==> src/rtl/lc3b_types.sv <==
// Shared LC-3b memory-hierarchy types, plus the L2 arbiter constants and state encoding.
package lc3b_types;

    typedef logic [15:0]  lc3b_word;
    typedef logic [127:0] lc3b_line;

    localparam int unsigned L2_ARB_MAX_PORTS = 8;

    typedef enum logic {
        ARB_IDLE,
        ARB_BUSY
    } arb_state_t;

endpackage

==> src/rtl/l2_arbiter_rr_if.sv <==
// Client-side request bus and L2-side port of the L2 arbiter, bundled as one interface.
interface l2_arbiter_rr_if #(
    parameter int NUM_PORTS  = 2,
    parameter int ADDR_WIDTH = 16,
    parameter int LINE_WIDTH = 128
);
    localparam int IDW = $clog2(NUM_PORTS);

    logic [NUM_PORTS-1:0]            req_read;
    logic [NUM_PORTS-1:0]            req_write;
    logic [NUM_PORTS*ADDR_WIDTH-1:0] req_address;
    logic [NUM_PORTS*LINE_WIDTH-1:0] req_wdata;
    logic [LINE_WIDTH-1:0]           req_rdata;
    logic [NUM_PORTS-1:0]            req_resp;

    logic [LINE_WIDTH-1:0]           L2_rdata;
    logic                            L2_resp;
    logic                            L2_read;
    logic                            L2_write;
    logic [ADDR_WIDTH-1:0]           L2_address;
    logic [LINE_WIDTH-1:0]           L2_wdata;

    logic                            grant_valid;
    logic [IDW-1:0]                  grant_id;

    // Arbiter side.
    modport slave (
        input  req_read, req_write, req_address, req_wdata, L2_rdata, L2_resp,
        output req_rdata, req_resp, L2_read, L2_write, L2_address, L2_wdata,
               grant_valid, grant_id
    );

    // Environment side: L1 clients plus the L2 cache.
    modport master (
        output req_read, req_write, req_address, req_wdata, L2_rdata, L2_resp,
        input  req_rdata, req_resp, L2_read, L2_write, L2_address, L2_wdata,
               grant_valid, grant_id
    );

endinterface

==> src/rtl/rr_select.sv <==
// Combinational winner picker: first requester at/after rr_ptr (mode=1) or lowest index (mode=0).
module rr_select
    import lc3b_types::*;
#(
    parameter int NUM_PORTS = 2
) (
    input  logic [NUM_PORTS-1:0]         requests,
    input  logic [$clog2(NUM_PORTS)-1:0] rr_ptr,
    input  logic                         mode,
    output logic [$clog2(NUM_PORTS)-1:0] winner,
    output logic                         any_req
);
    localparam int IDW = $clog2(NUM_PORTS);

    always_comb begin
        int unsigned base;
        int unsigned idx;
        logic [IDW-1:0] sel;
        winner  = '0;
        any_req = 1'b0;
        base    = mode ? int'(rr_ptr) : 0;
        idx     = 0;
        sel     = '0;
        // Scan NUM_PORTS candidates starting at base, wrapping without a modulo.
        for (int unsigned k = 0; k < NUM_PORTS; k++) begin
            idx = base + k;
            if (idx >= NUM_PORTS) idx = idx - NUM_PORTS;
            sel = IDW'(idx);
            if (!any_req && requests[sel]) begin
                any_req = 1'b1;
                winner  = sel;
            end
        end
    end

endmodule

==> src/rtl/l2_arbiter_rr.sv <==
// N-port L1-to-L2 arbiter: grants one client, latches its request, holds it until L2_resp.
module l2_arbiter_rr
    import lc3b_types::*;
#(
    parameter int NUM_PORTS  = 2,
    parameter int ADDR_WIDTH = 16,
    parameter int LINE_WIDTH = 128,
    parameter int RR_MODE    = 1
) (
    input logic          clk,
    input logic          rst,
    l2_arbiter_rr_if.slave bus
);
    localparam int IDW = $clog2(NUM_PORTS);

    arb_state_t            state;
    logic [IDW-1:0]        rr_ptr;
    logic [IDW-1:0]        grant_id_q;
    logic                  read_q;
    logic                  write_q;
    logic                  grant_valid_q;
    logic [ADDR_WIDTH-1:0] address_q;
    logic [LINE_WIDTH-1:0] wdata_q;

    logic [NUM_PORTS-1:0]  requests;
    logic [IDW-1:0]        winner;
    logic                  any_req;
    logic [NUM_PORTS-1:0]  resp_vec;

    assign requests = bus.req_read | bus.req_write;

    rr_select #(
        .NUM_PORTS(NUM_PORTS)
    ) u_rr_select (
        .requests(requests),
        .rr_ptr  (rr_ptr),
        .mode    (RR_MODE != 0),
        .winner  (winner),
        .any_req (any_req)
    );

    always_ff @(posedge clk) begin
        if (rst) begin
            state         <= ARB_IDLE;
            rr_ptr        <= '0;
            grant_id_q    <= '0;
            read_q        <= 1'b0;
            write_q       <= 1'b0;
            grant_valid_q <= 1'b0;
            address_q     <= '0;
            wdata_q       <= '0;
        end else begin
            case (state)
                ARB_IDLE: begin
                    if (any_req) begin
                        state         <= ARB_BUSY;
                        grant_id_q    <= winner;
                        address_q     <= bus.req_address[int'(winner)*ADDR_WIDTH +: ADDR_WIDTH];
                        wdata_q       <= bus.req_wdata[int'(winner)*LINE_WIDTH +: LINE_WIDTH];
                        // Read and write together is illegal; the write is honoured.
                        write_q       <= bus.req_write[winner];
                        read_q        <= ~bus.req_write[winner];
                        grant_valid_q <= 1'b1;
                    end
                end
                ARB_BUSY: begin
                    if (bus.L2_resp) begin
                        state         <= ARB_IDLE;
                        read_q        <= 1'b0;
                        write_q       <= 1'b0;
                        grant_valid_q <= 1'b0;
                        rr_ptr        <= (grant_id_q == IDW'(NUM_PORTS - 1)) ? '0 : grant_id_q + 1'b1;
                    end
                end
                default: state <= ARB_IDLE;
            endcase
        end
    end

    always_comb begin
        resp_vec = '0;
        if (state == ARB_BUSY && bus.L2_resp) resp_vec[grant_id_q] = 1'b1;
    end

    assign bus.req_resp    = resp_vec;
    assign bus.req_rdata   = bus.L2_rdata;
    assign bus.L2_read     = read_q;
    assign bus.L2_write    = write_q;
    assign bus.L2_address  = address_q;
    assign bus.L2_wdata    = wdata_q;
    assign bus.grant_valid = grant_valid_q;
    assign bus.grant_id    = grant_id_q;

endmodule

==> src/flat_wrapper.sv <==
// flat-port wrapper written by rule: the top's interface ports become plain ports
module l2_arbiter_rr_flat import lc3b_types::*;
#(
    parameter int NUM_PORTS  = 2,
    parameter int ADDR_WIDTH = 16,
    parameter int LINE_WIDTH = 128,
    parameter int RR_MODE    = 1
)
  (clk, rst, bus_req_read, bus_req_write, bus_req_address, bus_req_wdata, bus_L2_rdata, bus_L2_resp, bus_req_rdata, bus_req_resp, bus_L2_read, bus_L2_write, bus_L2_address, bus_L2_wdata, bus_grant_valid, bus_grant_id);
  l2_arbiter_rr_if #(.NUM_PORTS(NUM_PORTS), .ADDR_WIDTH(ADDR_WIDTH), .LINE_WIDTH(LINE_WIDTH)) bus_i ();
  input logic clk;
  input logic rst;
  input wire logic [$bits(bus_i.req_read)-1:0] bus_req_read;
  input wire logic [$bits(bus_i.req_write)-1:0] bus_req_write;
  input wire logic [$bits(bus_i.req_address)-1:0] bus_req_address;
  input wire logic [$bits(bus_i.req_wdata)-1:0] bus_req_wdata;
  input wire logic [$bits(bus_i.L2_rdata)-1:0] bus_L2_rdata;
  input wire logic [$bits(bus_i.L2_resp)-1:0] bus_L2_resp;
  output wire logic [$bits(bus_i.req_rdata)-1:0] bus_req_rdata;
  output wire logic [$bits(bus_i.req_resp)-1:0] bus_req_resp;
  output wire logic [$bits(bus_i.L2_read)-1:0] bus_L2_read;
  output wire logic [$bits(bus_i.L2_write)-1:0] bus_L2_write;
  output wire logic [$bits(bus_i.L2_address)-1:0] bus_L2_address;
  output wire logic [$bits(bus_i.L2_wdata)-1:0] bus_L2_wdata;
  output wire logic [$bits(bus_i.grant_valid)-1:0] bus_grant_valid;
  output wire logic [$bits(bus_i.grant_id)-1:0] bus_grant_id;
  assign bus_i.req_read = bus_req_read;
  assign bus_i.req_write = bus_req_write;
  assign bus_i.req_address = bus_req_address;
  assign bus_i.req_wdata = bus_req_wdata;
  assign bus_i.L2_rdata = bus_L2_rdata;
  assign bus_i.L2_resp = bus_L2_resp;
  assign bus_req_rdata = bus_i.req_rdata;
  assign bus_req_resp = bus_i.req_resp;
  assign bus_L2_read = bus_i.L2_read;
  assign bus_L2_write = bus_i.L2_write;
  assign bus_L2_address = bus_i.L2_address;
  assign bus_L2_wdata = bus_i.L2_wdata;
  assign bus_grant_valid = bus_i.grant_valid;
  assign bus_grant_id = bus_i.grant_id;
  l2_arbiter_rr #(.NUM_PORTS(NUM_PORTS), .ADDR_WIDTH(ADDR_WIDTH), .LINE_WIDTH(LINE_WIDTH), .RR_MODE(RR_MODE)) u_core (.clk(clk), .rst(rst), .bus(bus_i));
endmodule
==> config.mk <==
export PLATFORM = ihp-sg13g2
export DESIGN_NAME = l2_arbiter_rr_flat
export DESIGN_NICKNAME = d
export VERILOG_FILES = /design/src/rtl/lc3b_types.sv /design/src/rtl/l2_arbiter_rr_if.sv /design/src/rtl/rr_select.sv /design/src/rtl/l2_arbiter_rr.sv /design/src/flat_wrapper.sv
export SDC_FILE = /design/constraint.sdc
export NUM_CORES = 1
export LEC_CHECK = 0
export BUFFER_PORTS_ARGS = -buffer_cell sg13g2_buf_2
export CELL_PAD_IN_SITES_DETAIL_PLACEMENT = 0
export CELL_PAD_IN_SITES_GLOBAL_PLACEMENT = 1
export CORE_MARGIN = 22
export CORE_UTILIZATION = 32
export CTS_CLUSTER_DIAMETER = 150
export DETAILED_ROUTE_END_ITERATION = 10
export GPL_TIMING_DRIVEN = 1
export HOLD_SLACK_MARGIN = 0.12
export PLACE_DENSITY = 0.84
export REMOVE_ABC_BUFFERS = 1
export SKIP_CTS_REPAIR_TIMING = 1
export SLEW_MARGIN = 15
export SYNTH_ARGS = -nofsm -noshare
export SYNTH_HDL_FRONTEND = slang
export SYNTH_SLANG_ARGS = --single-unit
export TNS_END_PERCENT = 10
==> constraint.sdc <==
create_clock -name clk -period 1.2 [get_ports clk]
set_clock_uncertainty 0.05 [all_clocks]
set_input_delay 0.06 -clock clk [delete_from_list [all_inputs] [get_ports clk]]
set_output_delay 0.06 -clock clk [all_outputs]
set_load 0.1 [all_outputs]
==> results.cfg, run 1 <==
[cts]
clockRootBuffer = buf_8
cts_tree = built
clk_pin_slew_worst_paths_ns = 0.03
htree_levels = 5
cts_buffers = 49
clkLatencyLatePin_ns = 0.37
cts_sinks = 150
clk_path_buf_depth = 3

[worst_setup_path]
cp_common_cell = buf_1
cp_max_fo = 8
arrival_ns = 1.35
critPathKind = reg2reg
path_cells = or2_2 -> buf_1 -> buf_8 -> buf_2 -> buf_1 -> a21oi_1 -> a221oi_1
slowest_stage = dfrbpq_1
end_kind = flop
required_ns = 1.36
crit_buf_inv = 4
startpoint_type = flop
crit_family = buffers and inverters
slowest_delay_ns = 0.18

[layout]
nets = 2314
area_growth_syn_to_layout_pct = 75.10
post-route-util_pct = 56.97
final_layout_size_suffix_gt1_share_pct = 36.91
final_design_area_no_fill_mm2 = 0.02776

[timing]
fmax_mhz = 838.7
maxSlewViolCount = 0
finalSetupViolCount = 0
hold_viol_final = 107
slew_headroom_pct = 78.04
tightest_slew_ns = 0.5507
period_minus_slack_ns = 1.192
holdWs_ns = -0.1446
rsz0062_at_grt = true
finalCritPeriodShare_pct = 99.36
drv_fanout = 1

[detailed_routing]
antenna_left = 0
dr.pass1.iters = 4
dr.first_iter.drc_count = 857
metal4_length_um = 2796
vias = 10930
wl_um = 83610
wire_per_inst_um = 43.94
wl_metal3_um = 44440
wl_metal2_um = 34730
drc = 0
via_per_inst = 5.745

[power]
p_comb_share_pct = 29.6
switchingPower_uw = 5944
internal-power_uw = 13120
clkPwrFrac_pct = 31.0
power_density_mw_per_mm2 = 686.9
p_seq_share_pct = 39.4
total_power_uw = 19070
swShare_pct = 31.17
power.leakage_uw = 1.618
irDropWorstVdd_v = 0.02040

[synthesis]
synth_area_leaders = dfrbpq_1, a221oi_1, a21oi_2
synthCells = 967
synth-seq-cells = 150
yosysTopAreaCell = dfrbpq_1
ys_seq_area_share_pct = 46.35
synth_top_cell_area_share_pct = 46.35
yosysUniqueCellTypes = 24
syn_avg_cell_area_um2 = 16.40
yosysWarnings = 1
synth_area_mm2 = 0.01585

[global_routing]
grt_max_degree = 17
first_global_vias = 9825
antenna_found_initial = 22
grt_pass1_wl_um = 93430
overflow = 0
grt_use_total_pct = 12.61

[floorplan]
die_w_um = 266.6
core_mm2 = 0.04872
taps = 0
io_pins = 701
initial_core_util_pct = 32.54
rows = 58
die_h_um = 266.6
die_area_mm2 = 0.07107

[placement]
port_buffers = 444
globalplace.congestion = 0.6691
dp_hpwl_um = 60020
placed_cell_area_mm2 = 0.02077

[worst_hold_path]
min_path_type = in2reg

[outcome]
violations = negative hold slack, max-fanout violations
outcome = complete, but fails checks

[job]
maxCapViolations = 0
==> kinds of logic (layout without fill, tap and decap cells) <==
| kind of cell | Yosys count | in the layout | share of synthesized area (%) |
|---|---|---|---|
| multiplexers | 1 | 1 | 0.1144 |
| other | 1 | 154 | 0.04578 |
| AND/OR/NAND/NOR | 161 | 161 | 7.599 |
| flip-flops | 150 | 150 | 46.35 |
| AO/OA/AOI/OAI | 297 | 297 | 25.43 |
| buffers and inverters | 357 | 1140 | 20.46 |
==> cell usage in the layout, fill, tap and decap left out, drive strengths merged, types with 2 or more instances in the layout <==
master / n
buf: 666
nand2: 147
nor2b: 2
nor2: 3
dlygate4sd3: 317
a21oi: 151
tiehi: 150
nand2b: 2
antennanp: 4
or2: 2
dfrbpq: 150
a221oi: 144
inv: 157
==> worst reg2reg max path, stage by stage (launching register included) <==
cell and delay, ns:
dfrbpq_1 0.18, or2_2 0.12, buf_1 0.10, buf_8 0.08, buf_2 0.13, buf_1 0.13
a21oi_1 0.07, a221oi_1 0.18
==> power groups by stage <==
| stage | logic, uW | registers [uW] | clock network [uW] |
|---|---|---|---|
| after floorplan | 1430 | 9110 | 0 |
| after global placement | 3930 | 7530 | 0 |
| after detailed placement | 3950 | 7550 | 0 |
| after CTS | 3970 | 7500 | 5980 |
| after global routing | 5830 | 7540 | 6220 |
| final | 5640 | 7510 | 5920 |
==> metrics by stage <==
step / setup slack [ns] / setup TNS [ns] / cells
2_1_floorplan: -3.156 / -466.99 / 906
3_3_place_gp: -0.1149 / -6.860 / 1519
3_5_place_dp: -0.1506 / -6.612 / 1520
4_1_cts: -0.1138 / -0.8124 / 1579
5_1_grt: -0.06375 / -0.7883 / 1900
6_report: 0.007662 / 0 / 1903
==> cell usage after synthesis <==
library cell and count:
dfrbpq_1 150, inv_1 147, nand2_1 147, buf_1 145, a221oi_1 144, a21oi_2 101
a21oi_1 50, buf_2 23, buf_8 19, buf_16 13, buf_4 10, nor2_1 3
nand2b_1 2, nor2b_1 2, or2_1 2, a21o_1 1, and2_1 1, and3_1 1
mux2_1 1, nand3_1 1, nor3_1 1, nor4_2 1, o21ai_1 1, tiehi 1
==> area by class of cell <==
cell class / instances / area, um2
Fill cell: 2456 / 20960
Timing Repair Buffer: 934 / 11670
Sequential cell: 150 / 7348
Multi-Input combinational cell: 459 / 5269
Clock buffer: 49 / 1504
Tie cell: 150 / 1089
Inverter: 147 / 800.2
Clock inverter: 10 / 54.43
Antenna cell: 4 / 21.77
==> sequential cells by signal, indices dropped and copies added (netlist names) <==
register                cells
u_core.bus.L2_address      16
u_core.bus.L2_read          1
u_core.bus.L2_wdata       128
u_core.bus.L2_write         1
u_core.bus.grant_id         1
u_core.bus.grant_valid      1
u_core.rr_ptr               1
u_core.state                1
==> layer usage <==
| layer | up-vias | part of all wire (%) | GRT usage [%] |
|---|---|---|---|
| Metal1 | 5028 | - | - |
| Metal2 | 5341 | 42 | 19.36 |
| Metal3 | 468 | 53 | 24.52 |
| Metal4 | 96 | 3.3 | 0.4342 |
| Metal5 | - | 2.0 | 4.844 |
==> final timing paths <==
path / end / slack [ns] / cells past startpoint / from
max: u_core.bus.L2_wdata[21] / 0.008 / 7 / u_core.state
min: u_core.bus.L2_wdata[75] / -0.14 / 3 / bus_req_wdata[203]
min reg2reg: u_core.bus.L2_wdata[109] / 0.25 / 2 / u_core.bus.L2_wdata[109]
max reg2reg: u_core.bus.L2_wdata[21] / 0.008 / 7 / u_core.state
(Power assumes the default switching activity.)
==> run 2, diff against run 1 <==
--- a/config.mk
+++ b/config.mk
@@ -16,6 +16,7 @@
 export HOLD_SLACK_MARGIN = 0.12
 export PLACE_DENSITY = 0.84
 export REMOVE_ABC_BUFFERS = 1
+export SETUP_SLACK_MARGIN = 0.1
 export SKIP_CTS_REPAIR_TIMING = 1
 export SLEW_MARGIN = 15
 export SYNTH_ARGS = -nofsm -noshare
==> run 2 against run 1 <==
  * The flow still finishes with violations (negative hold slack, max-fanout violations)
  * Worst setup slack improved by 0.00082 ns
  * Sequential share of layout area fell by 0.60 points
  * Non-clock buffer count grew 7
  * Clock power up 0.7%
  * Utilization rose by 1.3 points
  * Clock-buffer cell count did not move
  * Fmax about the same
  * Register-to-register slack hardly changed
  * Hold slack improved by 0.0013 ns
  * First-iteration DRC count is 6.1% lower
  * Wire length grew 1.0%
  * Critical endpoint is now u_core.bus.L2_address[1]
  * Largest cell class unchanged
==> results.cfg, run 2 (synthesis results as in run 1) <==
[outcome]
outcome = complete, but fails checks
violations = negative hold slack, max-fanout violations

[placement]
port_buffers = 444
placed_cell_area_mm2 = 0.02077
dp_hpwl_um = 60020
globalplace.congestion = 0.6691
dp_slack_ns = -0.1506

[detailed_routing]
antenna_left = 0
vias = 11040
via_per_inst = 5.778
wl_um = 84470
dr.pass1.iters = 5
dr.first_iter.drc_count = 805
drc = 0
wire_per_inst_um = 44.22

[timing]
tightest_slew_ns = 0.5557
tns_ns = 0
drv_fanout = 1
slew_headroom_pct = 77.84
period_minus_slack_ns = 1.192
setup_slack_ns = 0.008481
finalCritPeriodShare_pct = 99.29
maxSlewViolCount = 0
holdWs_ns = -0.1434
fmax_mhz = 839.3
finalSetupViolCount = 0
hold_viol_final = 105
rsz0062_at_grt = true

[cts]
cts_buffers = 49
clk_path_buf_depth = 3
clockRootBuffer = buf_8
cts_tree = built
clkLatencyLatePin_ns = 0.37
htree_levels = 5
cts_sinks = 150
clk_pin_slew_worst_paths_ns = 0.03

[worst_hold_path]
min_path_cells = 3
min_path_type = in2reg
min-delay-start = bus_req_wdata[222]
hold_end = u_core.bus.L2_wdata[94]

[worst_setup_path]
end_kind = flop
required_ns = 1.34
startpoint_type = flop
r2r-end = u_core.bus.L2_address[1]
r2r_slack_ns = 0.008
critPathKind = reg2reg
regToRegStartpoint = u_core.state
cp_max_fo = 8
arrival_ns = 1.33
ff2ff_path_depth = 6

[floorplan]
rows = 58
die_h_um = 266.6
die_w_um = 266.6
die_area_mm2 = 0.07107
taps = 0
io_pins = 701
core_mm2 = 0.04872
initial_core_util_pct = 32.54

[global_routing]
overflow = 0
grt_use_total_pct = 12.61
grt_max_degree = 17
first_global_vias = 9825
grt_pass1_wl_um = 93430
antenna_found_initial = 22

[layout]
mostFrequentLayoutCells = buf_2, dlygate4sd3_1, inv_1
area_growth_syn_to_layout_pct = 79.19
largest_reg_flops = 128
final_design_area_no_fill_mm2 = 0.02841
fillers = 2394
nets = 2321
final_common_cell = buf_2
final_layout_size_suffix_gt1_share_pct = 38.30

[power]
irDropWorstVdd_v = 0.01493
power.leakage_uw = 1.604
power_density_mw_per_mm2 = 679.2

[job]
maxCapViolations = 0
[run 2: cell types whose count changed in the layout (fill, tap and decap cells not counted), moves of 5 or more]
cell,before,now
buf_4,12,7
buf_16,17,29
buf_1,72,63
buf_8,97,104
nand2_2,2,11
nand2_1,145,136
[run 2: metal layers]
metal	up-vias	wire, um	GRT usage, %
Metal1	5054	-	-
Metal2	5330	34940	19.36
Metal3	544	44480	24.52
Metal4	108	3411	0.4342
Metal5	-	1630	4.844
[run 2: report_power, final]
group	internal [uW]	switching [uW]	total [uW]
clock	3980	1980	5960
sequential	7330	175	7510
combinational	1960	3870	5830
total	13300	6020	19300
[run 2: worst max-delay path: stages, from the launching register on]
cell,delay [ns]
dfrbpq_1,0.17
or2_2,0.19
buf_2,0.11
buf_8,0.08
buf_4,0.10
buf_8,0.09
a221oi_1,0.23
[run 2: metrics by stage]
step / instances / total power [uW] / utilization, %
after global placement: 1519 / 11470 / 42.62
final: 1910 / 19300 / 58.31
after global routing: 1908 / 19780 / 58.29
after floorplan: 906 / 10550 / -
after CTS: 1579 / 17440 / 45.84
after detailed placement: 1520 / 11510 / 42.64
[run 2: final cells by class]
cell class / count / area (um2) / area share (%)
tie cells: 150 / 1089 / 3.832
multi-input cells: 459 / 5318 / 18.72
diodes: 4 / 21.77 / 0.07664
clock buffers: 49 / 1504 / 5.294
inverters: 147 / 802.0 / 2.823
repair buffers: 941 / 12270 / 43.19
flip-flops and latches: 150 / 7350 / 25.87
clock inverters: 10 / 54.43 / 0.1916
[run 2: worst max-delay path by stage]
stage,start,to,slack (ns),cells past startpoint
after floorplan,bus_req_read[1],u_core.bus.L2_address[0],-3.16,3
after global routing,u_core.state,u_core.bus.L2_address[1],-0.04,6
final,u_core.state,u_core.bus.L2_address[1],0.008,6
after detailed placement,bus_req_read[1],u_core.bus.L2_wdata[61],-0.15,10
after CTS,u_core.rr_ptr,u_core.bus.L2_wdata[61],-0.11,8
after global placement,bus_req_read[1],u_core.bus.L2_wdata[33],-0.11,8
==> run 3, diff against run 2 <==
--- a/config.mk
+++ b/config.mk
@@ -9,12 +9,12 @@
 export CELL_PAD_IN_SITES_DETAIL_PLACEMENT = 0
 export CELL_PAD_IN_SITES_GLOBAL_PLACEMENT = 1
 export CORE_MARGIN = 22
-export CORE_UTILIZATION = 32
+export CORE_UTILIZATION = 34
 export CTS_CLUSTER_DIAMETER = 150
 export DETAILED_ROUTE_END_ITERATION = 10
 export GPL_TIMING_DRIVEN = 1
 export HOLD_SLACK_MARGIN = 0.12
-export PLACE_DENSITY = 0.84
+export PLACE_DENSITY = 0.89
 export REMOVE_ABC_BUFFERS = 1
 export SETUP_SLACK_MARGIN = 0.1
 export SKIP_CTS_REPAIR_TIMING = 1
==> constraint.sdc (replaced) <==
create_clock -name clk -period 1.4 [get_ports clk]
set_clock_uncertainty 0.05 [all_clocks]
set_input_delay 0.07 -clock clk [delete_from_list [all_inputs] [get_ports clk]]
set_output_delay 0.07 -clock clk [all_outputs]
set_load 0.1 [all_outputs]
==> run 3 against run 2 <==
  * Register-to-register slack gained 0.09 ns
  * Highest routed layer unchanged
  * The run still ends with negative hold slack, max-fanout violations unresolved
  * Global-route usage grew 0.47 points
  * Sequential share of layout area grew 1.4 points
  * Clock power shrank 16%
  * Critical path type unchanged
==> results.cfg, run 3 (synthesis results as in run 1) <==
[timing]
finalSetupViolCount = 0
drv_fanout = 1
holdWs_ns = -0.1355
setup_slack_ns = 0.09906
maxSlewViolCount = 0
rsz0062_at_grt = true
finalCritPeriodShare_pct = 92.92
tns_ns = 0
fmax_mhz = 768.7
slew_headroom_pct = 78.05
period_minus_slack_ns = 1.301
tightest_slew_ns = 0.5503
hold_viol_final = 101

[detailed_routing]
via_per_inst = 5.956
dr.pass1.iters = 4
dr.first_iter.drc_count = 979
antenna_left = 0
wire_per_inst_um = 44.76
vias = 11260
wl_metal3_um = 43170
wl_um = 84600
wl_metal2_um = 34700
drc = 0
metal4_length_um = 4509

[power]
p_seq_share_pct = 40.1
swShare_pct = 31.09
power.leakage_uw = 1.462
clkPwrFrac_pct = 31.2
power_density_mw_per_mm2 = 596.8
switchingPower_uw = 5001
internal-power_uw = 11090
irDropWorstVdd_v = 0.01151
p_comb_share_pct = 28.7

[placement]
dp_slack_ns = -0.05776
port_buffers = 444
dp_hpwl_um = 59850
placedCellCount = 1509
globalplace.congestion = 0.6580

[layout]
stdcell_count = 1890
area_growth_syn_to_layout_pct = 70.02
nets = 2297
mostFrequentLayoutCells = buf_2, dlygate4sd3_1, inv_1
fillers = 2213
final_layout_size_suffix_gt1_share_pct = 35.49
post-route-util_pct = 59.08
final_common_cell = buf_2
largest_reg_flops = 128

[floorplan]
taps = 0
die_h_um = 259.9
die_area_mm2 = 0.06757
die_w_um = 259.9
io_pins = 701
core_mm2 = 0.04562
initial_core_util_pct = 34.75
rows = 56

[global_routing]
grt_pass1_wl_um = 91580
grt_use_total_pct = 13.09
grt_max_degree = 17
antenna_found_initial = 26
overflow = 0
first_global_vias = 9578

[cts]
clkLatencyLatePin_ns = 0.37
cts_sinks = 150
cts_tree = built
clk_path_buf_depth = 3
htree_levels = 5
clockRootBuffer = buf_8
clk_pin_slew_worst_paths_ns = 0.03
cts_buffers = 49

[worst_setup_path]
end_kind = flop
cp_max_fo = 8
required_ns = 1.56
startpoint_type = flop
arrival_ns = 1.46
r2r_slack_ns = 0.1
critPathKind = reg2reg

[outcome]
outcome = complete, but fails checks
violations = negative hold slack, max-fanout violations

[worst_hold_path]
min_path_type = in2reg

[job]
maxCapViolations = 0
[run 3: layout make-up]
type                            instances  area [um2]  area share, %
Multi-Input combinational cell        459        5256          19.50
Sequential cell                       150        7350          27.27
Clock inverter                         10       54.43         0.2019
Timing Repair Buffer                  917       10860          40.28
Antenna cell                            8       43.55         0.1616
Inverter                              147       800.2          2.968
Tie cell                              150        1089          4.039
Clock buffer                           49        1504          5.580
[run 3: power groups by stage]
stage               Sequential [uW]  Clock, uW  Combinational, uW
floorplan                      7810          0               1230
global placement               6460          0               3190
detailed placement             6480          0               3230
CTS                            6430       5050               3240
global route                   6470       5250               4760
finish                         6450       5030               4610
[run 3: per-stage QoR]
stage | cell area, um2 | hold WS [ns] | power (uW)
after floorplan | 14490 | 0.07272 | 9039
after CTS | 21730 | -0.1993 | 14720
after global routing | 26940 | -0.1556 | 16490
after detailed placement | 20170 | 0.09069 | 9706
after global placement | 20130 | 0.09069 | 9654
final | 26950 | -0.1355 | 16090
[run 3: worst paths after layout]
check,startpoint,to,cells after the start
hold / removal,bus_req_wdata[225],u_core.bus.L2_wdata[97],3
hold reg to reg,u_core.bus.L2_read,u_core.bus.L2_read,2
setup / recovery,u_core.rr_ptr,u_core.bus.L2_wdata[109],6
setup reg to reg,u_core.rr_ptr,u_core.bus.L2_wdata[109],6
[run 3: worst max-delay path: stages, from the launching register on]
cell,delay (ns)
dfrbpq_2,0.19
inv_1,0.05
a21o_2,0.14
buf_1,0.21
buf_1,0.21
nand2_1,0.10
a221oi_1,0.18
[run 3: metal layers]
| layer | global-route usage [%] | up-vias | part of all wire (%) |
|---|---|---|---|
| Metal1 | - | 4987 | - |
| Metal2 | 20.61 | 5486 | 41 |
| Metal3 | 24.32 | 671 | 51 |
| Metal4 | 0.5357 | 112 | 5.3 |
| Metal5 | 5.670 | - | 2.6 |
